This run uses the ASAP7 PDK with modified .lib files. The gates' delay, capacitance and power values were changed, so the results differ from those of the original ASAP7. The other PDK files (.lef, .gds, wire RC) are unchanged.

**src/rtl/pwm_ramp_scheduler_if.sv**
```systemverilog
// Command/strobe bundle between the SPI decoder, the ramp scheduler and the PWM/divider blocks.
interface pwm_ramp_scheduler_if #(
    parameter int COMPARE_SIZE = 8,
    parameter int NUM_CH       = 8,
    parameter int CLK_DIV_SIZE = 3
);
    logic                    cmd_valid;
    logic [15:0]             cmd_data;
    logic                    cmd_ready;
    logic [NUM_CH-1:0]       pwm_wr;
    logic [COMPARE_SIZE-1:0] compare_out;
    logic                    div_wr;
    logic [CLK_DIV_SIZE-1:0] div_data;
    logic                    ramp_busy;

    modport master (
        output cmd_valid, cmd_data,
        input  cmd_ready, pwm_wr, compare_out, div_wr, div_data, ramp_busy
    );

    modport slave (
        input  cmd_valid, cmd_data,
        output cmd_ready, pwm_wr, compare_out, div_wr, div_data, ramp_busy
    );
endinterface

```
**src/rtl/pwm_ramp_scheduler.sv**
```systemverilog
// Shared compare-bus arbiter: host writes versus a per-channel fade engine stepping cur toward tgt.
// Optional macro PWM_RAMP_STARVE_GUARD_EN drops cmd_ready one cycle in four so ramps are never starved.
module pwm_ramp_scheduler #(
    parameter int COMPARE_SIZE = 8,
    parameter int NUM_CH       = 8,
    parameter int CLK_DIV_SIZE = 3
) (
    input  logic                clk,
    input  logic                rst,
    pwm_ramp_scheduler_if.slave bus
);

    function automatic logic [COMPARE_SIZE-1:0] step_toward(
        input logic [COMPARE_SIZE-1:0] cur,
        input logic [COMPARE_SIZE-1:0] tgt
    );
        logic [COMPARE_SIZE-1:0] nxt;
        nxt = cur;
        if (cur < tgt && cur != '1)
            nxt = cur + 1'b1;
        else if (cur > tgt && cur != '0)
            nxt = cur - 1'b1;
        return nxt;
    endfunction

    logic [COMPARE_SIZE-1:0] r_cur [NUM_CH];
    logic [COMPARE_SIZE-1:0] r_tgt [NUM_CH];
    logic [NUM_CH-1:0]       r_active;
    logic [NUM_CH-1:0]       r_pending;
    logic [COMPARE_SIZE-1:0] r_period;
    logic [COMPARE_SIZE-1:0] r_count;
    logic [2:0]              r_rr;
    logic [NUM_CH-1:0]       r_pwm_wr;
    logic [COMPARE_SIZE-1:0] r_compare_out;
    logic                    r_div_wr;
    logic [CLK_DIV_SIZE-1:0] r_div_data;
    logic                    r_cmd_ready;

    logic                    w_accept;
    logic [3:0]              w_addr;
    logic [2:0]              w_cmd_ch;
    logic [COMPARE_SIZE-1:0] w_val;
    logic                    w_dir_ok;
    logic                    w_tgt_ok;
    logic                    w_tick;
    logic                    w_grant_vld;
    logic [2:0]              w_grant_ch;
    logic [2:0]              w_scan;
    logic [COMPARE_SIZE-1:0] w_step;
    logic [NUM_CH-1:0]       w_active_n;
    logic [NUM_CH-1:0]       w_pend_clr;
    logic                    w_unused;

    assign w_accept = bus.cmd_valid & r_cmd_ready;
    assign w_addr   = bus.cmd_data[15:12];
    assign w_cmd_ch = bus.cmd_data[10:8];
    assign w_val    = COMPARE_SIZE'(bus.cmd_data[7:0]);
    assign w_unused = bus.cmd_data[11];
    assign w_dir_ok = (w_addr[3] == 1'b0) && (int'(w_addr[2:0]) < NUM_CH);
    assign w_tgt_ok = (w_addr == 4'h9) && (int'(w_cmd_ch) < NUM_CH);
    assign w_tick   = (r_period != '0) && (r_count == r_period - 1'b1);

    // Round-robin scan; descending loop so the nearest pending channel at/after r_rr wins.
    always_comb begin
        w_grant_vld = 1'b0;
        w_grant_ch  = '0;
        w_scan      = '0;
        for (int k = NUM_CH - 1; k >= 0; k--) begin
            w_scan = 3'((int'(r_rr) + k) % NUM_CH);
            if (r_pending[w_scan]) begin
                w_grant_vld = 1'b1;
                w_grant_ch  = w_scan;
            end
        end
    end

    assign w_step = step_toward(r_cur[w_grant_ch], r_tgt[w_grant_ch]);

    always_comb begin
        w_active_n = r_active;
        w_pend_clr = '0;
        if (w_accept) begin
            if (w_dir_ok) begin
                w_active_n[w_addr[2:0]] = 1'b0;
                w_pend_clr[w_addr[2:0]] = 1'b1;
            end else if (w_tgt_ok) begin
                w_active_n[w_cmd_ch] = (w_val != r_cur[w_cmd_ch]);
                w_pend_clr[w_cmd_ch] = (w_val == r_cur[w_cmd_ch]);
            end
        end else if (w_grant_vld) begin
            w_pend_clr[w_grant_ch] = 1'b1;
            if (w_step == r_tgt[w_grant_ch])
                w_active_n[w_grant_ch] = 1'b0;
        end
    end

    always_ff @(posedge clk or posedge rst) begin
        if (rst) begin
            for (int i = 0; i < NUM_CH; i++) begin
                r_cur[i] <= '0;
                r_tgt[i] <= '0;
            end
            r_active      <= '0;
            r_pending     <= '0;
            r_period      <= '0;
            r_count       <= '0;
            r_rr          <= '0;
            r_pwm_wr      <= '0;
            r_compare_out <= '0;
            r_div_wr      <= 1'b0;
            r_div_data    <= '0;
        end else begin
            r_pwm_wr      <= '0;
            r_compare_out <= '0;
            r_div_wr      <= 1'b0;
            r_div_data    <= '0;
            if (w_accept) begin
                if (w_dir_ok) begin
                    r_cur[w_addr[2:0]] <= w_val;
                    r_pwm_wr           <= NUM_CH'(1) << w_addr[2:0];
                    r_compare_out      <= w_val;
                end else if (w_addr == 4'h8) begin
                    r_div_wr   <= 1'b1;
                    r_div_data <= w_val[CLK_DIV_SIZE-1:0];
                end else if (w_tgt_ok) begin
                    r_tgt[w_cmd_ch] <= w_val;
                end else if (w_addr == 4'hA) begin
                    r_period <= w_val;
                end
            end else if (w_grant_vld) begin
                r_cur[w_grant_ch] <= w_step;
                r_pwm_wr          <= NUM_CH'(1) << w_grant_ch;
                r_compare_out     <= w_step;
                r_rr              <= 3'((int'(w_grant_ch) + 1) % NUM_CH);
            end
            r_active  <= w_active_n;
            // A tick merges into pending, so a channel already waiting is not queued twice.
            r_pending <= (r_pending & ~w_pend_clr) | (w_tick ? w_active_n : '0);
            if (w_accept && w_addr == 4'hA)
                r_count <= '0;
            else if (r_period != '0)
                r_count <= w_tick ? '0 : r_count + 1'b1;
        end
    end

`ifdef PWM_RAMP_STARVE_GUARD_EN
    logic [1:0] r_starve_cnt;

    // Third consecutive host grant with ramps waiting: withhold ready for one cycle.
    always_ff @(posedge clk or posedge rst) begin
        if (rst) begin
            r_starve_cnt <= '0;
            r_cmd_ready  <= 1'b0;
        end else if (w_accept && (r_pending != '0)) begin
            if (r_starve_cnt == 2'd2) begin
                r_starve_cnt <= '0;
                r_cmd_ready  <= 1'b0;
            end else begin
                r_starve_cnt <= r_starve_cnt + 2'd1;
                r_cmd_ready  <= 1'b1;
            end
        end else begin
            r_starve_cnt <= '0;
            r_cmd_ready  <= 1'b1;
        end
    end
`else
    always_ff @(posedge clk or posedge rst) begin
        if (rst)
            r_cmd_ready <= 1'b0;
        else
            r_cmd_ready <= 1'b1;
    end
`endif

    assign bus.cmd_ready   = r_cmd_ready;
    assign bus.pwm_wr      = r_pwm_wr;
    assign bus.compare_out = r_compare_out;
    assign bus.div_wr      = r_div_wr;
    assign bus.div_data    = r_div_data;
    assign bus.ramp_busy   = |r_active;

endmodule

```
**src/flat_wrapper.sv**
```systemverilog
// flat-port wrapper written by rule: the top's interface ports become plain ports
module pwm_ramp_scheduler_flat 
#(
    parameter int COMPARE_SIZE = 8,
    parameter int NUM_CH       = 8,
    parameter int CLK_DIV_SIZE = 3
)
  (clk, rst, bus_cmd_valid, bus_cmd_data, bus_cmd_ready, bus_pwm_wr, bus_compare_out, bus_div_wr, bus_div_data, bus_ramp_busy);
  pwm_ramp_scheduler_if #(.COMPARE_SIZE(COMPARE_SIZE), .NUM_CH(NUM_CH), .CLK_DIV_SIZE(CLK_DIV_SIZE)) bus_i ();
  input  logic clk;
  input  logic rst;
  input wire logic [$bits(bus_i.cmd_valid)-1:0] bus_cmd_valid;
  input wire logic [$bits(bus_i.cmd_data)-1:0] bus_cmd_data;
  output wire logic [$bits(bus_i.cmd_ready)-1:0] bus_cmd_ready;
  output wire logic [$bits(bus_i.pwm_wr)-1:0] bus_pwm_wr;
  output wire logic [$bits(bus_i.compare_out)-1:0] bus_compare_out;
  output wire logic [$bits(bus_i.div_wr)-1:0] bus_div_wr;
  output wire logic [$bits(bus_i.div_data)-1:0] bus_div_data;
  output wire logic [$bits(bus_i.ramp_busy)-1:0] bus_ramp_busy;
  assign bus_i.cmd_valid = bus_cmd_valid;
  assign bus_i.cmd_data = bus_cmd_data;
  assign bus_cmd_ready = bus_i.cmd_ready;
  assign bus_pwm_wr = bus_i.pwm_wr;
  assign bus_compare_out = bus_i.compare_out;
  assign bus_div_wr = bus_i.div_wr;
  assign bus_div_data = bus_i.div_data;
  assign bus_ramp_busy = bus_i.ramp_busy;
  pwm_ramp_scheduler #(.COMPARE_SIZE(COMPARE_SIZE), .NUM_CH(NUM_CH), .CLK_DIV_SIZE(CLK_DIV_SIZE)) u_core (.clk(clk), .rst(rst), .bus(bus_i));
endmodule
```
**config.mk**
```make
export PLATFORM = asap7
export DESIGN_NAME = pwm_ramp_scheduler_flat
export DESIGN_NICKNAME = d
export VERILOG_FILES = /design/src/rtl/pwm_ramp_scheduler_if.sv /design/src/rtl/pwm_ramp_scheduler.sv /design/src/flat_wrapper.sv
export SDC_FILE = /design/constraint.sdc
export NUM_CORES = 1
export LEC_CHECK = 0
export ABC_AREA = 0
export BUFFER_PORTS_ARGS = -buffer_cell BUFx2_ASAP7_75t_R
export CORE_UTILIZATION = 45
export CORNER = TC
export CTS_BUF_LIST = BUFx16f_ASAP7_75t_R
export DETAILED_ROUTE_END_ITERATION = 6
export RECOVER_POWER = 25
export SYNTH_ARGS = -nofsm -noshare
export SYNTH_HDL_FRONTEND = slang
export SYNTH_SLANG_ARGS = --single-unit
export TC_NLDM_LIB_FILES = /design/modified/asap7sc7p5t_AO_RVT_TT_nldm_211120.lib /design/modified/asap7sc7p5t_INVBUF_RVT_TT_nldm_220122.lib /design/modified/asap7sc7p5t_OA_RVT_TT_nldm_211120.lib /design/modified/asap7sc7p5t_SIMPLE_RVT_TT_nldm_211120.lib /design/modified/asap7sc7p5t_SEQ_RVT_TT_nldm_220123.lib
export TNS_END_PERCENT = 100
```
**constraint.sdc**
```tcl
# times in ps, capacitances in fF
create_clock -name clk -period 1140 [get_ports clk]
set_clock_uncertainty 15 [all_clocks]
set_input_delay 228 -clock clk [delete_from_list [all_inputs] [get_ports clk]]
set_output_delay 228 -clock clk [all_outputs]
set_load 5 [all_outputs]
```
**asap7_excerpts/config.mk**
```make
# Some lines of asap7/config.mk
# A value set with ?= is a default, which the design's own settings replace.
export DONT_USE_CELLS          = *x1p*_ASAP7* *xp*_ASAP7*
export DONT_USE_CELLS          += SDF* ICG*
export PLACE_DENSITY ?= 0.60
export MIN_ROUTING_LAYER       ?= M2
export MIN_CLK_ROUTING_LAYER   ?= M4
export MAX_ROUTING_LAYER       ?= M7
```
**asap7_excerpts/tech.lef**
```lef
# Some lines of asap7/lef/asap7_tech_1x_201209.lef
LAYER M2
  TYPE ROUTING ;
  DIRECTION HORIZONTAL ;
  WIDTH 0.018 ;
  PITCH 0.045 0.036 ;
END M2
LAYER M3
  TYPE ROUTING ;
  DIRECTION VERTICAL ;
  PITCH 0.036 ;
  WIDTH 0.018 ;
END M3
LAYER M4
  TYPE ROUTING ;
  DIRECTION HORIZONTAL ;
  PITCH 0.048 ;
  WIDTH 0.024 ;
END M4
LAYER M5
  TYPE ROUTING ;
  DIRECTION VERTICAL ;
  PITCH 0.048 ;
  WIDTH 0.024 ;
END M5
LAYER M6
  TYPE ROUTING ;
  DIRECTION HORIZONTAL ;
  PITCH 0.064 ;
  WIDTH 0.032 ;
END M6
LAYER M7
  TYPE ROUTING ;
  DIRECTION VERTICAL ;
  PITCH 0.064 ;
  WIDTH 0.032 ;
  TYPE ROUTING ;
  DIRECTION VERTICAL ;
END M7
# Some lines of asap7/lef/asap7sc7p5t_28_R_1x_220121a.lef
SITE asap7sc7p5t
  CLASS CORE ;
  SIZE 0.054 BY 0.270 ;
END asap7sc7p5t
```
**asap7_excerpts/setRC.tcl**
```tcl
# Some lines of asap7/setRC.tcl
# Resistance in kohm and capacitance in fF, per um of wire. Final timing uses extracted values instead.
set_layer_rc -layer M2 -resistance 4.62311E-02 -capacitance 1.84542E-01
set_layer_rc -layer M3 -resistance 3.63251E-02 -capacitance 1.53955E-01
set_layer_rc -layer M4 -resistance 2.03083E-02 -capacitance 1.89434E-01
set_layer_rc -layer M5 -resistance 1.93005E-02 -capacitance 1.71593E-01
set_layer_rc -layer M6 -resistance 1.18619E-02 -capacitance 1.76146E-01
set_layer_rc -layer M7 -resistance 1.25311E-02 -capacitance 1.47030E-01
set_wire_rc -signal -resistance 3.23151E-02 -capacitance 1.73323E-01
set_wire_rc -clock -resistance 5.13971E-02 -capacitance 1.44549E-01
```
**asap7_excerpts/modified/cells.lib**
```liberty
/* modified .lib (not the original values) */
/* An excerpt, not the whole library; the values are the modified ones that the flow read. It holds,
   for a selection of cell families, the type with the most instances after synthesis of the first
   run. It also covers part of the worst setup path after synthesis of the first run. Some of that
   path's arcs have their delay table, with only the index points near the path's slews and loads.
   Where several tables fit an arc's edges, the slowest sets its delay; tables that set no delay on
   this path are left out. The other tables are samples, cut to their first index points. All files
   have the units and conditions of the first. Everything else is left out. */
/* /design/modified/asap7sc7p5t_AO_RVT_TT_nldm_211120.lib (modified) */
library (asap7sc7p5t_AO_RVT_TT_nldm_211120) {
  delay_model : table_lookup;
  capacitive_load_unit (1,ff);
  leakage_power_unit : "1pW";
  time_unit : "1ps";
  voltage_unit : "1V";
  nom_voltage : 0.7;
  lu_table_template (delay_template_7x7_x1) {
    variable_1 : input_net_transition;
    variable_2 : total_output_net_capacitance;
  }
  cell (AO21x1_ASAP7_75t_R) {
    area : 0.08748;
    leakage_power () {
      value : 157.733;
    }
    pin (Y) {
      direction : output;
      function : "(A1 * A2) + (B)";
    }
    pin (A1) {
      direction : input;
      capacitance : 0.383657;
    }
    pin (A2) {
      direction : input;
      capacitance : 0.393314;
    }
    pin (B) {
      direction : input;
      capacitance : 0.393809;
    }
  }
  cell (AO221x1_ASAP7_75t_R) {
    area : 0.1458;
    pin (Y) {
      direction : output;
      function : "(A1 * A2) + (B1 * B2) + (C)";
      timing () {
        related_pin : "C";
        timing_sense : positive_unate;
        timing_type : combinational;
        when : "(A1 * !A2 * B1 * !B2)";
        cell_fall (delay_template_7x7_x1) {
          index_1 ("5, 10, 20, 40");
          index_2 ("0.72, 1.44");
          values ( \
            "43.7102, 49.0489", \
            "45.5559, 50.9181", \
            "49.2171, 54.6039", \
            "56.2785, 61.6599" \
          );
        }
      }
    }
    pin (A1) {
      direction : input;
      capacitance : 0.325618;
    }
    pin (A2) {
      direction : input;
      capacitance : 0.301948;
    }
    pin (B1) {
      direction : input;
      capacitance : 0.357307;
    }
    pin (B2) {
      direction : input;
      capacitance : 0.334618;
    }
    pin (C) {
      direction : input;
      capacitance : 0.332344;
    }
  }
}
/* /design/modified/asap7sc7p5t_INVBUF_RVT_TT_nldm_220122.lib (modified) */
library (asap7sc7p5t_INVBUF_RVT_TT_nldm_211120) {
  lu_table_template (delay_template_7x7_x1) {
    variable_1 : input_net_transition;
    variable_2 : total_output_net_capacitance;
  }
  power_lut_template (power_template_7x7_x1) {
    variable_1 : input_transition_time;
    variable_2 : total_output_net_capacitance;
  }
  cell (BUFx2_ASAP7_75t_R) {
    area : 0.0729;
    leakage_power () {
      value : 99.591;
    }
    pin (Y) {
      direction : output;
      function : "A";
      timing () {
        related_pin : "A";
        timing_sense : positive_unate;
        timing_type : combinational;
        cell_rise (delay_template_7x7_x1) {
          index_1 ("20, 40, 80");
          index_2 ("2.88, 5.76");
          values ( \
            "34.9556, 43.2031", \
            "42.5248, 50.8584", \
            "52.7286, 61.1226" \
          );
        }
      }
      internal_power () {
        related_pin : "A";
        rise_power (power_template_7x7_x1) {
          index_1 ("5, 10");
          index_2 ("1.44, 2.88, 5.76");
          values ( \
            "0.132083, 0.138399, 0.144103", \
            "0.129312, 0.135104, 0.141564" \
          );
        }
      }
    }
    pin (A) {
      direction : input;
      capacitance : 0.486194;
    }
  }
  cell (INVx1_ASAP7_75t_R) {
    area : 0.04374;
    leakage_power () {
      value : 52.6936;
    }
    pin (Y) {
      direction : output;
      function : "!A";
      timing () {
        related_pin : "A";
        timing_sense : negative_unate;
        timing_type : combinational;
        cell_rise (delay_template_7x7_x1) {
          index_1 ("5, 10");
          index_2 ("0.72, 1.44");
          values ( \
            "7.11436, 10.1365", \
            "8.96034, 11.9644" \
          );
        }
      }
    }
    pin (A) {
      direction : input;
      capacitance : 0.595131;
    }
  }
}
/* /design/modified/asap7sc7p5t_OA_RVT_TT_nldm_211120.lib (modified) */
library (asap7sc7p5t_OA_RVT_TT_nldm_211120) {
  lu_table_template (delay_template_7x7_x1) {
    variable_1 : input_net_transition;
    variable_2 : total_output_net_capacitance;
  }
  power_lut_template (power_template_7x7_x1) {
    variable_1 : input_transition_time;
    variable_2 : total_output_net_capacitance;
  }
  cell (OA211x2_ASAP7_75t_R) {
    area : 0.11664;
    pin (Y) {
      direction : output;
      function : "(A1 * B * C) + (A2 * B * C)";
      timing () {
        related_pin : "C";
        timing_sense : positive_unate;
        timing_type : combinational;
        when : "(A1 * A2 * B)";
        cell_fall (delay_template_7x7_x1) {
          index_1 ("20, 40, 80");
          index_2 ("1.44, 2.88");
          values ( \
            "49.2617, 54.0284", \
            "58.2356, 62.9953", \
            "74.9868, 79.824" \
          );
        }
      }
    }
    pin (A1) {
      direction : input;
      capacitance : 0.444164;
    }
    pin (A2) {
      direction : input;
      capacitance : 0.470386;
    }
    pin (B) {
      direction : input;
      capacitance : 0.358369;
    }
    pin (C) {
      direction : input;
      capacitance : 0.368053;
    }
  }
  cell (OA21x2_ASAP7_75t_R) {
    area : 0.10206;
    leakage_power () {
      value : 135.145;
    }
    pin (Y) {
      direction : output;
      function : "(A1 * B) + (A2 * B)";
      internal_power () {
        related_pin : "B";
        when : "(!A1 * A2)";
        rise_power (power_template_7x7_x1) {
          index_1 ("5, 10");
          index_2 ("1.44, 2.88");
          values ( \
            "0.145887, 0.152937", \
            "0.142777, 0.149614" \
          );
        }
      }
    }
    pin (A1) {
      direction : input;
      capacitance : 0.504762;
    }
    pin (A2) {
      direction : input;
      capacitance : 0.532251;
    }
    pin (B) {
      direction : input;
      capacitance : 0.521115;
    }
  }
}
/* /design/modified/asap7sc7p5t_SIMPLE_RVT_TT_nldm_211120.lib (modified) */
library (asap7sc7p5t_SIMPLE_RVT_TT_nldm_211120) {
  lu_table_template (delay_template_7x7_x1) {
    variable_1 : input_net_transition;
    variable_2 : total_output_net_capacitance;
  }
  cell (AND3x1_ASAP7_75t_R) {
    area : 0.08748;
    leakage_power () {
      value : 91.6916;
    }
    pin (Y) {
      direction : output;
      function : "(A * B * C)";
    }
    pin (A) {
      direction : input;
      capacitance : 0.524882;
    }
    pin (B) {
      direction : input;
      capacitance : 0.492183;
    }
    pin (C) {
      direction : input;
      capacitance : 0.491538;
    }
  }
  cell (AND4x1_ASAP7_75t_R) {
    area : 0.10206;
    pin (Y) {
      direction : output;
      function : "(A * B * C * D)";
      timing () {
        related_pin : "B";
        timing_sense : positive_unate;
        timing_type : combinational;
        cell_rise (delay_template_7x7_x1) {
          index_1 ("5, 10, 20");
          index_2 ("1.44, 2.88, 5.76");
          values ( \
            "46.9784, 57.1641, 75.085", \
            "48.5003, 58.6938, 76.6627", \
            "51.6707, 61.8495, 79.777" \
          );
        }
      }
    }
    pin (A) {
      direction : input;
      capacitance : 0.529212;
    }
    pin (B) {
      direction : input;
      capacitance : 0.491744;
    }
    pin (C) {
      direction : input;
      capacitance : 0.488881;
    }
    pin (D) {
      direction : input;
      capacitance : 0.505323;
    }
  }
  cell (MAJx2_ASAP7_75t_R) {
    area : 0.13122;
    leakage_power () {
      value : 143.548;
    }
    pin (Y) {
      direction : output;
      function : "(A * B) + (A * C) + (B * C)";
      timing () {
        related_pin : "A";
        timing_sense : positive_unate;
        timing_type : combinational;
        cell_rise (delay_template_7x7_x1) {
          index_1 ("5, 10, 20");
          index_2 ("1.44, 2.88, 5.76");
          values ( \
            "23.9872, 28.2436, 35.4707", \
            "25.62, 29.868, 37.0947", \
            "29.2005, 33.4319, 40.6578" \
          );
        }
      }
    }
    pin (A) {
      direction : input;
      capacitance : 0.519928;
    }
    pin (B) {
      direction : input;
      capacitance : 0.981108;
    }
    pin (C) {
      direction : input;
      capacitance : 0.834339;
    }
  }
  cell (NAND2x1_ASAP7_75t_R) {
    area : 0.08748;
    leakage_power () {
      value : 89.4108;
    }
    pin (Y) {
      direction : output;
      function : "(!A) + (!B)";
    }
    pin (A) {
      direction : input;
      capacitance : 0.851557;
    }
    pin (B) {
      direction : input;
      capacitance : 0.851685;
    }
  }
  cell (NAND2x2_ASAP7_75t_R) {
    area : 0.1458;
    pin (Y) {
      direction : output;
      function : "(!A) + (!B)";
      timing () {
        related_pin : "A";
        timing_sense : negative_unate;
        timing_type : combinational;
        cell_rise (delay_template_7x7_x1) {
          index_1 ("5, 10, 20, 40");
          index_2 ("1.44, 2.88");
          values ( \
            "14.0189, 18.148", \
            "16.322, 20.3948", \
            "21.2787, 25.4184", \
            "28.8189, 34.3854" \
          );
        }
      }
    }
    pin (A) {
      direction : input;
      capacitance : 1.65296;
    }
    pin (B) {
      direction : input;
      capacitance : 1.75399;
    }
  }
  cell (NOR2x1_ASAP7_75t_R) {
    area : 0.08748;
    leakage_power () {
      value : 115.709;
    }
    pin (Y) {
      direction : output;
      function : "(!A * !B)";
    }
    pin (A) {
      direction : input;
      capacitance : 0.720979;
    }
    pin (B) {
      direction : input;
      capacitance : 0.73237;
    }
  }
  cell (NOR3x1_ASAP7_75t_R) {
    area : 0.16038;
    pin (Y) {
      direction : output;
      function : "(!A * !B * !C)";
      timing () {
        related_pin : "B";
        timing_sense : negative_unate;
        timing_type : combinational;
        cell_fall (delay_template_7x7_x1) {
          index_1 ("40, 80");
          index_2 ("1.44, 2.88");
          values ( \
            "30.5669, 38.2662", \
            "41.2643, 51.1145" \
          );
        }
      }
    }
    pin (A) {
      direction : input;
      capacitance : 0.947405;
    }
    pin (B) {
      direction : input;
      capacitance : 0.920311;
    }
    pin (C) {
      direction : input;
      capacitance : 0.889344;
    }
  }
  cell (OR3x1_ASAP7_75t_R) {
    area : 0.08748;
    leakage_power () {
      value : 66.187;
    }
    pin (Y) {
      direction : output;
      function : "(A) + (B) + (C)";
    }
    pin (A) {
      direction : input;
      capacitance : 0.502783;
    }
    pin (B) {
      direction : input;
      capacitance : 0.470103;
    }
    pin (C) {
      direction : input;
      capacitance : 0.470346;
    }
  }
  cell (OR4x1_ASAP7_75t_R) {
    area : 0.10206;
    pin (Y) {
      direction : output;
      function : "(A) + (B) + (C) + (D)";
      timing () {
        related_pin : "C";
        timing_sense : positive_unate;
        timing_type : combinational;
        cell_fall (delay_template_7x7_x1) {
          index_1 ("5, 10, 20, 40");
          index_2 ("0.72, 1.44, 2.88");
          values ( \
            "45.3261, 50.4466, 58.7829", \
            "46.6478, 51.7769, 60.1015", \
            "49.1951, 54.3433, 62.6453", \
            "54.0565, 59.1882, 67.4768" \
          );
        }
      }
    }
    pin (A) {
      direction : input;
      capacitance : 0.506749;
    }
    pin (B) {
      direction : input;
      capacitance : 0.469077;
    }
    pin (C) {
      direction : input;
      capacitance : 0.46561;
    }
    pin (D) {
      direction : input;
      capacitance : 0.482147;
    }
  }
  cell (TIEHIx1_ASAP7_75t_R) {
    area : 0.04374;
    leakage_power () {
      value : 0.832991;
    }
    pin (H) {
      direction : output;
      function : "1";
    }
  }
  cell (XNOR2x2_ASAP7_75t_R) {
    area : 0.16038;
    leakage_power () {
      value : 160.845;
    }
    pin (Y) {
      direction : output;
      function : "(A * B) + (!A * !B)";
      timing () {
        related_pin : "B";
        timing_sense : negative_unate;
        timing_type : combinational;
        when : "!A";
        cell_fall (delay_template_7x7_x1) {
          index_1 ("20, 40");
          index_2 ("1.44, 2.88");
          values ( \
            "37.4734, 41.0453", \
            "41.3186, 44.8858" \
          );
        }
      }
    }
    pin (A) {
      direction : input;
      capacitance : 0.690585;
    }
    pin (B) {
      direction : input;
      capacitance : 0.667647;
    }
  }
}
/* /design/modified/asap7sc7p5t_SEQ_RVT_TT_nldm_220123.lib (modified) */
library (asap7sc7p5t_SEQ_RVT_TT_nldm_220123) {
  lu_table_template (delay_template_7x7) {
    variable_1 : input_net_transition;
    variable_2 : total_output_net_capacitance;
  }
  power_lut_template (passive_power_template_7x1) {
    variable_1 : input_transition_time;
  }
  cell (DFFASRHQNx1_ASAP7_75t_R) {
    area : 0.37908;
    leakage_power () {
      value : 204.874;
    }
    pin (QN) {
      direction : output;
      function : "IQN";
      timing () {
        related_pin : "CLK";
        timing_sense : non_unate;
        timing_type : rising_edge;
        cell_fall (delay_template_7x7) {
          index_1 ("5, 10, 20");
          index_2 ("0.72, 1.44");
          values ( \
            "70.1038, 77.8982", \
            "72.3973, 80.2096", \
            "76.8962, 84.7106" \
          );
        }
      }
    }
    pin (CLK) {
      direction : input;
      capacitance : 0.421238;
      internal_power () {
        when : "(!D * !RESETN * !SETN * !QN)";
        rise_power (passive_power_template_7x1) {
          index_1 ("5, 10, 20");
          values ( \
            "0.178899, 0.176952, 0.173683" \
          );
        }
      }
    }
    pin (D) {
      direction : input;
      capacitance : 0.511128;
    }
    pin (RESETN) {
      direction : input;
      capacitance : 0.673209;
    }
    pin (SETN) {
      direction : input;
      capacitance : 0.9823;
    }
    ff (IQN,IQNN) {
      clear : "!SETN";
      clocked_on : "CLK";
      next_state : "!D";
      preset : "!RESETN";
    }
  }
}
```
(results with the modified .lib)
Use of the excerpt's cells after synthesis of the first run
Instances and area: DFFASRHQNx1 (count 184, total area 69.751 sq um); INVx1 (count 162, total area 7.086 sq um); BUFx2 (count 152, total area 11.081 sq um); OA21x2 (count 121, total area 12.349 sq um); AO21x1 (count 110, total area 9.623 sq um); NAND2x1 (count 109, total area 9.535 sq um); AND3x1 (count 83, total area 7.261 sq um); OA211x2 (count 73, total area 8.515 sq um); OR3x1 (count 48, total area 4.199 sq um); NOR2x1 (count 42, total area 3.674 sq um); XNOR2x2 (count 23, total area 3.689 sq um); AND4x1 (count 18, total area 1.837 sq um); AO221x1 (count 15, total area 2.187 sq um); OR4x1 (count 13, total area 1.327 sq um); NOR3x1 (count 7, total area 1.123 sq um); MAJx2 (count 3, total area 0.394 sq um); NAND2x2 (count 1, total area 0.146 sq um); TIEHIx1 (count 1, total area 0.044 sq um); types not in the excerpt (28) (count 302, total area 41.203 sq um); total (count 1467, total area 195.022 sq um).

Cell delays on the worst setup path before layout of the first run
No wires, ideal clock.

Path type: reg2reg. Clock arrival at the launching flip-flop: 0.0 ps.

Arc by arc: DFFASRHQNx1 (pins CLK -> QN, edges rise -> fall, input transition 0.0 ps, fanout 1, output load 1.09 fF, cell delay 71.9 ps); BUFx6f (pins A -> Y, edges fall -> fall, input transition 33.0 ps, fanout 7, output load 5.69 fF, cell delay 37.5 ps); BUFx12f (pins A -> Y, edges fall -> fall, input transition 16.3 ps, fanout 10, output load 6.44 fF, cell delay 28.2 ps); NOR2x1 (pins B -> Y, edges fall -> rise, input transition 12.4 ps, fanout 3, output load 1.86 fF, cell delay 19.4 ps); XNOR2x2 (pins B -> Y, edges rise -> fall, input transition 29.1 ps, fanout 5, output load 2.75 fF, cell delay 42.5 ps); OR3x1 (pins C -> Y, edges fall -> fall, input transition 16.5 ps, fanout 5, output load 2.84 fF, cell delay 50.2 ps); AO33x2 (pins A3 -> Y, edges fall -> fall, input transition 33.3 ps, fanout 1, output load 0.33 fF, cell delay 68.9 ps); AO221x1 (pins C -> Y, edges fall -> fall, input transition 17.4 ps, fanout 2, output load 1.36 fF, cell delay 53.1 ps); OR3x1 (pins C -> Y, edges fall -> fall, input transition 24.9 ps, fanout 3, output load 1.72 fF, cell delay 46.4 ps); BUFx6f (pins A -> Y, edges fall -> fall, input transition 23.6 ps, fanout 10, output load 6.15 fF, cell delay 34.0 ps); NAND2x2 (pins A -> Y, edges fall -> rise, input transition 16.4 ps, fanout 6, output load 2.55 fF, cell delay 22.7 ps); BUFx3 (pins A -> Y, edges rise -> rise, input transition 26.3 ps, fanout 10, output load 4.57 fF, cell delay 36.9 ps); AOI211x1 (pins A2 -> Y, edges rise -> fall, input transition 24.6 ps, fanout 1, output load 0.47 fF, cell delay 28.6 ps); OR4x1 (pins C -> Y, edges fall -> fall, input transition 32.0 ps, fanout 3, output load 1.45 fF, cell delay 57.3 ps); OA211x2 (pins C -> Y, edges fall -> fall, input transition 24.4 ps, fanout 3, output load 1.35 fF, cell delay 51.0 ps); OR4x1 (pins C -> Y, edges fall -> fall, input transition 17.9 ps, fanout 2, output load 0.92 fF, cell delay 50.1 ps); OR2x2 (pins B -> Y, edges fall -> fall, input transition 19.8 ps, fanout 6, output load 3.62 fF, cell delay 40.5 ps); OAI21x1 (pins A1 -> Y, edges fall -> rise, input transition 23.2 ps, fanout 3, output load 1.36 fF, cell delay 21.7 ps); BUFx2 (pins A -> Y, edges rise -> rise, input transition 26.3 ps, fanout 10, output load 5.10 fF, cell delay 43.7 ps); OR5x1 (pins E -> Y, edges rise -> rise, input transition 36.1 ps, fanout 1, output load 0.49 fF, cell delay 35.7 ps); AND4x1 (pins B -> Y, edges rise -> rise, input transition 13.0 ps, fanout 3, output load 2.58 fF, cell delay 57.5 ps); NOR3x1 (pins B -> Y, edges rise -> fall, input transition 44.4 ps, fanout 2, output load 1.52 fF, cell delay 32.2 ps); NAND2x1 (pins B -> Y, edges fall -> rise, input transition 31.8 ps, fanout 1, output load 0.28 fF, cell delay 18.2 ps); AO32x1 (pins B2 -> Y, edges rise -> rise, input transition 18.2 ps, fanout 1, output load 0.57 fF, cell delay 37.1 ps); BUFx3 (pins A -> Y, edges rise -> rise, input transition 19.2 ps, fanout 1, output load 0.51 fF, cell delay 25.5 ps).

Data arrival time: 1010.6 ps. Data required time: 1099.8 ps. Setup slack: 89.2 ps.

(results with the modified .lib)
==> results.cfg, run 1 <==
[clock_network]
clock_latency_ps = 91
cts_hold_buf = 0
cts.sinks = 184
ctsHtreeMaxLevel = 4
cts_tree = built
cts_root_buffer = BUFx16f
numCtsBuffers = 17
cts_buffer_depth = 2
clk_pin_slew_ps = 18

[run]
maxCapViolCount = 1

[logic_synthesis]
ys_types = 46
async_reset_ff_share_pct = 100
yosysSeqAreaShare_pct = 35.8
avgSynthCellArea_um2 = 0.133
synth_area_um2 = 195
synthCells = 1467
synth_flop_cell = DFFASRHQNx1
ys_ff_latch = 184
ys_warn_count = 1

[timing]
finalHoldViolCount = 0
fmax_ghz = 0.897
period_minus_slack_ps = 1115
setup_viol = 0
relSlewSlack_pct = -143
rsz0062_at_grt = no
tightest_slew_ps = 779
hold_slack_ps = 67.4
post-route-period-util_pct = 97.8
slew_violations = 152

[grt]
grt_pass1_wl_um = 8140
grt_max_degree = 88
grt_use_total_pct = 12.8
grt_pass1_vias = 13300
grt_overflow = 0

[route]
drc = 0
ant_nets = 0
drt-initial-drc-count = 597
avgViaCountPerCell = 8.78
postRouteWirelength_um = 5660
firstDrtPassIters = 4
wl_per_cell_um = 3.17
routed-via-count = 15700

[final_layout]
fin_nets = 1639
antenna_cells = 0
final_common_cell = TIEHIx1
final_layout_size_suffix_gt1_share_pct = 33.4
syn2layout_area_growth_pct = 9.17
fin_util_pct = 49.9
layout.cells.most_common_list = 185 x TIEHIx1, 184 x DFFASRHQNx1, 164 x INVx1
n_fill_cell = 2275

[worst_setup_path]
critPathKind = reg2reg
max_stage_delay_ps = 102
cp_cell_sequence = BUFx3 > NOR2x1 > XNOR2x2 > OR3x1 > AO33x2 > AO221x2 > OR3x2 > NAND2x2 > BUFx6f > BUFx3 > AO221x1 > NOR2x2 > OA211x2 > OR4x1 > OR2x2 > OAI21x1 > AND4x1 > OA31x2 > AND4x2 > NAND2x2 > OA21x2
end_kind = flip-flop
crit_slowest_cell = DFFASRHQNx1
crit_path_start_kind = flip-flop
path_max_fanout = 8
arrival_ps = 1175
critPathRequiredTime_ps = 1200

[placed_design]
hpwl_um = 3970
port_buffers = 39
gp_congestion = 0.606

[floorplanning]
die_w_um = 22.8
initial_utilization_pct = 45.7
io_pins = 41
fp.dieH_um = 22.8
core_um2 = 427
core.rowCount = 76
die_area_um2 = 521

[worst_hold_path]
hold_class = reg2reg

[outcome]
status = finished, violations left
violations = capacitance limit, slew limit
[worst paths after layout]
kind | startpoint | to | slack (ps) | depth (start not counted)
min in group asynchronous | rst | u_core.bus.pwm_wr[6]$_DFF_PP0_ | 283 | 2
max in group asynchronous | rst | u_core.r_tgt[28]$_DFFE_PP0P_ | 412 | 3
min reg2reg | u_core.r_period[3]$_DFFE_PP0P_ | u_core.r_period[3]$_DFFE_PP0P_ | 67 | 1
max reg2reg | u_core.r_rr[0]$_DFFE_PP0P_ | u_core.r_pending[7]$_DFF_PP0_ | 25 | 21
min | u_core.r_period[3]$_DFFE_PP0P_ | u_core.r_period[3]$_DFFE_PP0P_ | 67 | 1
max | u_core.r_rr[0]$_DFFE_PP0P_ | u_core.r_pending[7]$_DFF_PP0_ | 25 | 21
[kinds of logic (layout without fill, tap and decap cells)]
| group | after synthesis | count (layout) | synth area share [%] |
|---|---|---|---|
| XOR/XNOR | 32 | 32 | 2.64 |
| other | 1 | 185 | 0.0224 |
| buffers and inverters | 329 | 309 | 10.2 |
| flip-flops | 184 | 184 | 35.8 |
| adder cells (fa/ha/maj) | 3 | 3 | 0.202 |
| AO/OA/AOI/OAI | 514 | 515 | 32.3 |
| AND/OR/NAND/NOR | 404 | 405 | 18.8 |
[cell type report]
class | instances | area [µm²] | area share [%]
Clock inverter | 14 | 1.57 | 0.740
Inverter | 162 | 7.10 | 3.33
Tap cell | 152 | 4.43 | 2.08
Timing Repair Buffer | 115 | 10.2 | 4.81
Clock buffer | 18 | 5.77 | 2.71
Sequential cell | 184 | 69.8 | 32.8
Multi-Input combinational cell | 955 | 106 | 49.8
Tie cell | 185 | 8.09 | 3.80
[cells in the mapped netlist (all sizes together) (4+ instances only)]
master       n  area share [%]
OA21       121             6.3
AND5         4            0.24
INV        162             3.6
DFFASRHQN  184              36
AOI22        5            0.37
OR2         27             1.2
OR4         13            0.68
XNOR2       23             1.9
NAND2      110             5.0
AO221       15             1.1
OAI21       19             1.1
BUF        167             6.6
AND3        83             3.7
AOI211      18             1.6
NOR3         7            0.58
AO211       10             1.2
OA31         6            0.67
AND2        47             2.1
AO22         6            0.41
OAI22       10            0.75
AO222       55             4.9
OR3         48             2.2
OA211       73             4.4
NOR2        42             1.9
AO32        30             1.8
OA222        6            0.54
AOI21       21             1.3
AND4        19             1.0
XOR2         9            0.75
AO21       110             4.9
[state kept, by name (all words and copies together), names as in the netlist, 3 cells and up]
register,count
u_core.r_cur,64
u_core.r_tgt,64
u_core.bus.compare_out,8
u_core.bus.pwm_wr,8
u_core.r_active,8
u_core.r_count,8
u_core.r_pending,8
u_core.r_period,8
u_core.bus.div_data,3
u_core.r_rr,3
[worst max-delay path: cells and delay by family, from the launching register on]
family | cells | cell delay (ps)
xor gates and xnor gates | 1 | 45
buffers and inverters | 3 | 120
AOI/OAI and AO/OA | 7 | 340
and+or+nand+nor | 10 | 468
DFF | 1 | 102
[what timing repair did]
item,in CTS,in global routing
gates cloned,1,4
resized for setup,3,19
setup buffers,1,4
pin swaps,1,10
endpoints found under the setup margin,10,37
[layer usage]
layer	vias to the layer above	GRT usage [%]	part of all wire, %	wire length (µm)
M7	-	0	0	0
M5	0	2.36	1.7	99
M4	100	4.58	14	765
M3	1312	24.9	48	2710
M2	8900	30.8	37	2090
M6	0	0	0	0
M1	5361	-	-	-
[stage by stage]
stage          setup TNS, ps  std cells  setup WS (ps)  area [µm²]
2_1_floorplan              0       1651           89.2         203
3_3_place_gp               0       1743          0.111         204
3_5_place_dp           -31.1       1743          -5.50         204
4_1_cts                    0       1777           4.79         212
5_1_grt                    0       1785           1.74         213
6_report                   0       1785           25.3         213
Power of run 1 is not shown: default switching activity piles up to over one toggle a cycle in this logic, so the estimate is an artifact.
==> inputs of run 2 (changes only) <==
--- a/config.mk
+++ b/config.mk
@@ -7,10 +7,13 @@
 export LEC_CHECK = 0
 export ABC_AREA = 0
 export BUFFER_PORTS_ARGS = -buffer_cell BUFx2_ASAP7_75t_R
+export CELL_PAD_IN_SITES_DETAIL_PLACEMENT = 1
+export CELL_PAD_IN_SITES_GLOBAL_PLACEMENT = 1
 export CORE_UTILIZATION = 45
 export CORNER = TC
 export CTS_BUF_LIST = BUFx16f_ASAP7_75t_R
 export DETAILED_ROUTE_END_ITERATION = 6
+export PLACE_DENSITY_LB_ADDON = 0.1
 export RECOVER_POWER = 25
 export SYNTH_ARGS = -nofsm -noshare
 export SYNTH_HDL_FRONTEND = slang
(results with the modified .lib)
==> run 2 against run 1 <==
Net effect:
- the run still ends with capacitance limit, slew limit unresolved
- register-to-register slack better by 3 ps
- non-clock buffer count grew 41
- count of clock-buffer cells in the layout is 1 higher
- sequential share of layout area decreased by 0.52 points
- routed wire length grew 4.9%
- sequential cell count unchanged
- maximum frequency is 0.24% higher
- via count grew 0.19%
- first-iteration DRC count down 20%
- core utilization grew 0.81 points
- setup slack better by 2.7 ps
- highest routed layer is now M6
==> results.cfg, run 2 (same netlist as run 1, synthesis figures left out) <==
[outcome]
status = finished, violations left
violations = capacitance limit, slew limit

[run]
maxCapViolCount = 1

[floorplanning]
die_area_um2 = 521
fp.dieH_um = 22.8
io_pins = 41
die_w_um = 22.8
core.rowCount = 76
core_um2 = 427
initial_utilization_pct = 45.7

[timing]
tightest_slew_ps = 829
setup_viol = 0
finalHoldViolCount = 0
fmax_ghz = 0.899
post-route-period-util_pct = 97.5
relSlewSlack_pct = -159
period_minus_slack_ps = 1112
slew_violations = 127

[clock_network]
cts_buffer_depth = 2
cts.sinks = 184
clk_pin_slew_ps = 17
ctsHtreeMaxLevel = 4
cts_root_buffer = BUFx16f
numCtsBuffers = 17
cts_hold_buf = 0
cts_tree = built
clock_latency_ps = 90

[route]
wl_per_cell_um = 3.26
firstDrtPassIters = 4
postRouteWirelength_um = 5940
routed-via-count = 15700
drt-initial-drc-count = 480
avgViaCountPerCell = 8.61
drc = 0
ant_nets = 0

[grt]
grt_pass1_vias = 14000
grt-busiest-layer = M2
grt_use_total_pct = 13.5
grt_util_m3_pct = 28.5
m2_usage_pct = 30.6
grt_overflow = 0
grtUsagem4_pct = 4.57
grt_pass1_wl_um = 8560
grt_max_degree = 98

[final_layout]
final_layout_size_suffix_gt1_share_pct = 34.8
n_fill_cell = 2886
final_area_um2 = 216
antenna_cells = 0
fin_nets = 1678
final_common_cell = TIEHIx1
syn2layout_area_growth_pct = 10.9
top_regs = u_core.r_cur: 64 flops, u_core.r_tgt: 64 flops
layout.cells.most_common_list = 185 x TIEHIx1, 184 x DFFASRHQNx1, 165 x INVx1

[worst_setup_path]
path_max_fanout = 28
critPathRequiredTime_ps = 1201
crit_path_start_kind = flip-flop
critPathLaunch = u_core.r_rr[1]$_DFFE_PP0P_
worstSetupEndpoint = u_core.r_pending[0]$_DFF_PP0_
arrival_ps = 1173
end_kind = flip-flop
ff2ff_path_depth = 22
critPathKind = reg2reg
r2r_slack_ps = 28
reg2reg_from = u_core.r_rr[1]$_DFFE_PP0P_
regToRegEndpoint = u_core.r_pending[0]$_DFF_PP0_

[placed_design]
placed_area_um2 = 209
gp_congestion = 0.612
port_buffers = 39
hpwl_um = 4250

[worst_hold_path]
hold_class = reg2reg
## run 2: cell types whose count changed in the layout (fill, tap and decap cells not counted), moves of 2 or more
cell,change
AO221x1,+2
AO221x2,-2
BUFx2,-2
BUFx3,+36
BUFx6f,+6
## run 2: how the worst min path moves through the flow
stage | start | to | slack (ps) | cells past startpoint
6_report | u_core.r_period[2]$_DFFE_PP0P_ | u_core.r_period[2]$_DFFE_PP0P_ | 69 | 1
5_1_grt | u_core.r_period[2]$_DFFE_PP0P_ | u_core.r_period[2]$_DFFE_PP0P_ | 72 | 1
4_1_cts | u_core.r_period[2]$_DFFE_PP0P_ | u_core.r_period[2]$_DFFE_PP0P_ | 70 | 1
3_5_place_dp | u_core.r_period[4]$_DFFE_PP0P_ | u_core.r_period[4]$_DFFE_PP0P_ | 71 | 1
3_3_place_gp | u_core.r_period[0]$_DFFE_PP0P_ | u_core.r_period[0]$_DFFE_PP0P_ | 68 | 1
2_1_floorplan | u_core.r_period[3]$_DFFE_PP0P_ | u_core.r_period[3]$_DFFE_PP0P_ | 62 | 1
## run 2: repair_timing
action,CTS,global route
setup buffers,2,0
pin swaps,1,1
resized for setup,6,6
setup endpoints to repair,32,37
## run 2: critical path, stage by stage, from the launching register on
cell and delay [ps]:
DFFASRHQNx1 81, BUFx6f 46, INVx1 31, AOI211x1 36
OR3x1 51, AO33x2 65, AO221x1 59, OR3x2 63
BUFx3 43, NAND2x2 23, BUFx6f 39, AO221x1 51
OA211x2 38, BUFx3 30, AOI211x1 19, OR4x1 59
OR2x2 41, OAI21x1 38, AND4x1 70, OA31x2 41
AND4x2 75, AOI21x1 28, OR3x1 42
## run 2: area by class of cell
type	count	area, µm²	share of cell area (%)
clock buffers	19	6.09	2.82
flip-flops and latches	184	69.8	32.2
clock inverters	12	0.846	0.391
repair buffers	156	14.2	6.58
multi-input cells	953	106	48.9
well taps	152	4.43	2.05
inverters	162	7.09	3.27
tie cells	185	8.09	3.74
## run 2: stage by stage
step,instances,setup WS (ps),TNS [ps],hold slack [ps],util (%)
finish,1823,28.0,0,69.2,50.7
global route,1823,-0.208,-0.208,72.3,50.7
CTS,1823,2.83,0,70.2,50.7
detailed placement,1790,-26.0,-489,70.6,48.9
global placement,1790,-14.9,-165,68.5,48.9
floorplan,1651,89.2,0,62.4,-
## run 2: per-layer routing
metal / part of all wire [%] / wire, µm
M3: 51 / 3010
M4: 12 / 715
M7: 0 / 0
M5: 1.6 / 97
M2: 36 / 2110
M6: 0.017 / 1
Power of run 2 is left out for the same reason.
==> inputs of run 3 (changes only) <==
--- a/config.mk
+++ b/config.mk
@@ -14,7 +14,6 @@
 export CTS_BUF_LIST = BUFx16f_ASAP7_75t_R
 export DETAILED_ROUTE_END_ITERATION = 6
 export PLACE_DENSITY_LB_ADDON = 0.1
-export RECOVER_POWER = 25
 export SYNTH_ARGS = -nofsm -noshare
 export SYNTH_HDL_FRONTEND = slang
 export SYNTH_SLANG_ARGS = --single-unit
(results with the modified .lib)
==> run 3 against run 2 <==
Net effect:
- the flow finishes with violations (slew limit)
- via count hardly changed
- register-to-register slack hardly changed
- sequential share of layout area hardly changed
- cell area hardly changed
- largest cell class unchanged
==> results.cfg, run 3 (same netlist as run 1, synthesis figures left out) <==
[outcome]
status = finished, violations left
violations = slew limit

[final_layout]
final_layout_size_suffix_gt1_share_pct = 34.8
top_regs = u_core.r_cur: 64 flops, u_core.r_tgt: 64 flops
layout.cells.most_common_list = 185 x TIEHIx1, 184 x DFFASRHQNx1, 164 x INVx1
fin_nets = 1678
stdcell_count = 1823
n_fill_cell = 2887
final_area_um2 = 216
antenna_cells = 0
syn2layout_area_growth_pct = 11.0
final_common_cell = TIEHIx1

[timing]
fmax_ghz = 0.899
period_minus_slack_ps = 1112
relSlewSlack_pct = -4.91
post-route-period-util_pct = 97.5
worst_slack_ps = 28.0
finalHoldViolCount = 0
setup_viol = 0
tightest_slew_ps = 336
slew_violations = 28
setup-tns-final_ps = 0

[placed_design]
hpwl_um = 4250
port_buffers = 39
gp_congestion = 0.612
dp_slack_ps = -26.0
dp_cells = 1790
placed_area_um2 = 209

[clock_network]
cts_hold_buf = 0
cts_buffer_depth = 2
ctsHtreeMaxLevel = 4
cts_root_buffer = BUFx16f
clk_pin_slew_ps = 17
cts_tree = built
numCtsBuffers = 17
clock_latency_ps = 90
cts.sinks = 184

[worst_setup_path]
crit_family = simple AND/OR/NAND/NOR gates
r2r_slack_ps = 28
end_kind = flip-flop
critPathRequiredTime_ps = 1201
path_max_fanout = 28
worst-path-buf-inv = 5
critPathKind = reg2reg
cp_cell_sequence = BUFx6f > INVx1 > AOI211x1 > OR3x1 > AO33x2 > AO221x1 > OR3x2 > BUFx3 > NAND2x2 > BUFx6f > AO221x1 > OA211x2 > BUFx3 > AOI211x1 > OR4x1 > OR2x2 > OAI21x1 > AND4x1 > OA31x2 > AND4x2 > AOI21x1 > OR3x1
crit_slowest_cell = DFFASRHQNx1
regToRegEndpoint = u_core.r_pending[0]$_DFF_PP0_
arrival_ps = 1173
crit_path_start_kind = flip-flop
reg2reg_from = u_core.r_rr[1]$_DFFE_PP0P_
max_stage_delay_ps = 81
ff2ff_path_depth = 22

[floorplanning]
core.rowCount = 76
initial_utilization_pct = 45.7
io_pins = 41
fp.dieH_um = 22.8
core_um2 = 427
die_w_um = 22.8
die_area_um2 = 521

[route]
drt-initial-drc-count = 480
drc = 0
ant_nets = 0
m3_length_um = 3010
wl_per_cell_um = 3.26
avgViaCountPerCell = 8.62
routed-via-count = 15700
firstDrtPassIters = 4
m2_length_um = 2110
postRouteWirelength_um = 5940
dr_wl_m4_um = 716

[worst_hold_path]
hold_path_end = u_core.r_period[2]$_DFFE_PP0P_
hold_class = reg2reg
hold_depth = 1
hold_path.startpoint = u_core.r_period[2]$_DFFE_PP0P_

[grt]
grt_overflow = 0
grt_max_degree = 98
grt_pass1_vias = 14000
grt_use_total_pct = 13.5
grt_pass1_wl_um = 8560

[run]
maxCapViolCount = 0
[run 3: layout make-up]
type                    count  area [µm²]  area share [%]
tie cells                 185        8.09            3.74
repair buffers            156        14.2            6.58
flip-flops and latches    184        69.8            32.2
clock buffers              19        6.09            2.82
multi-input cells         953         106            48.9
well taps                 152        4.43            2.05
clock inverters            12       0.846           0.391
inverters                 162        7.13            3.29
[run 3: stage by stage]
| stage | utilization (%) | hold slack (ps) |
|---|---|---|
| global placement | 48.9 | 68.5 |
| detailed placement | 48.9 | 70.6 |
| global route | 50.7 | 72.3 |
| floorplan | - | 62.4 |
| CTS | 50.7 | 70.2 |
| finish | 50.7 | 69.2 |
[run 3: worst max-delay path by stage]
stage                          startpoint                       endpoint  slack [ps]  cells past startpoint
2_1_floorplan  u_core.r_rr[1]$_DFFE_PP0P_   u_core.r_active[0]$_DFF_PP0_          89                     24
3_3_place_gp   u_core.r_rr[2]$_DFFE_PP0P_  u_core.r_pending[6]$_DFF_PP0_         -15                     20
3_5_place_dp   u_core.r_rr[1]$_DFFE_PP0P_  u_core.r_pending[5]$_DFF_PP0_         -26                     21
4_1_cts        u_core.r_rr[0]$_DFFE_PP0P_  u_core.r_pending[5]$_DFF_PP0_           3                     20
5_1_grt        u_core.r_rr[1]$_DFFE_PP0P_  u_core.r_pending[0]$_DFF_PP0_        -0.2                     22
6_report       u_core.r_rr[1]$_DFFE_PP0P_  u_core.r_pending[0]$_DFF_PP0_          28                     22
[run 3: repair_timing]
item | CTS | global route
endpoints found under the setup margin | 32 | 37
pin swaps | 1 | 1
endpoints found under the hold margin | 0 | 0
resized for setup | 6 | 6
setup buffers | 2 | 0
[run 3: per-layer routing]
| metal | share of wire [%] | vias to the layer above | track usage, % |
|---|---|---|---|
| M7 | 0 | - | 0 |
| M6 | 0.017 | 0 | 0 |
| M5 | 1.6 | 2 | 2.24 |
| M4 | 12 | 94 | 4.57 |
| M3 | 51 | 1167 | 28.5 |
| M2 | 36 | 9011 | 30.6 |
| M1 | - | 5432 | - |
Power of run 3 is left out for the same reason.
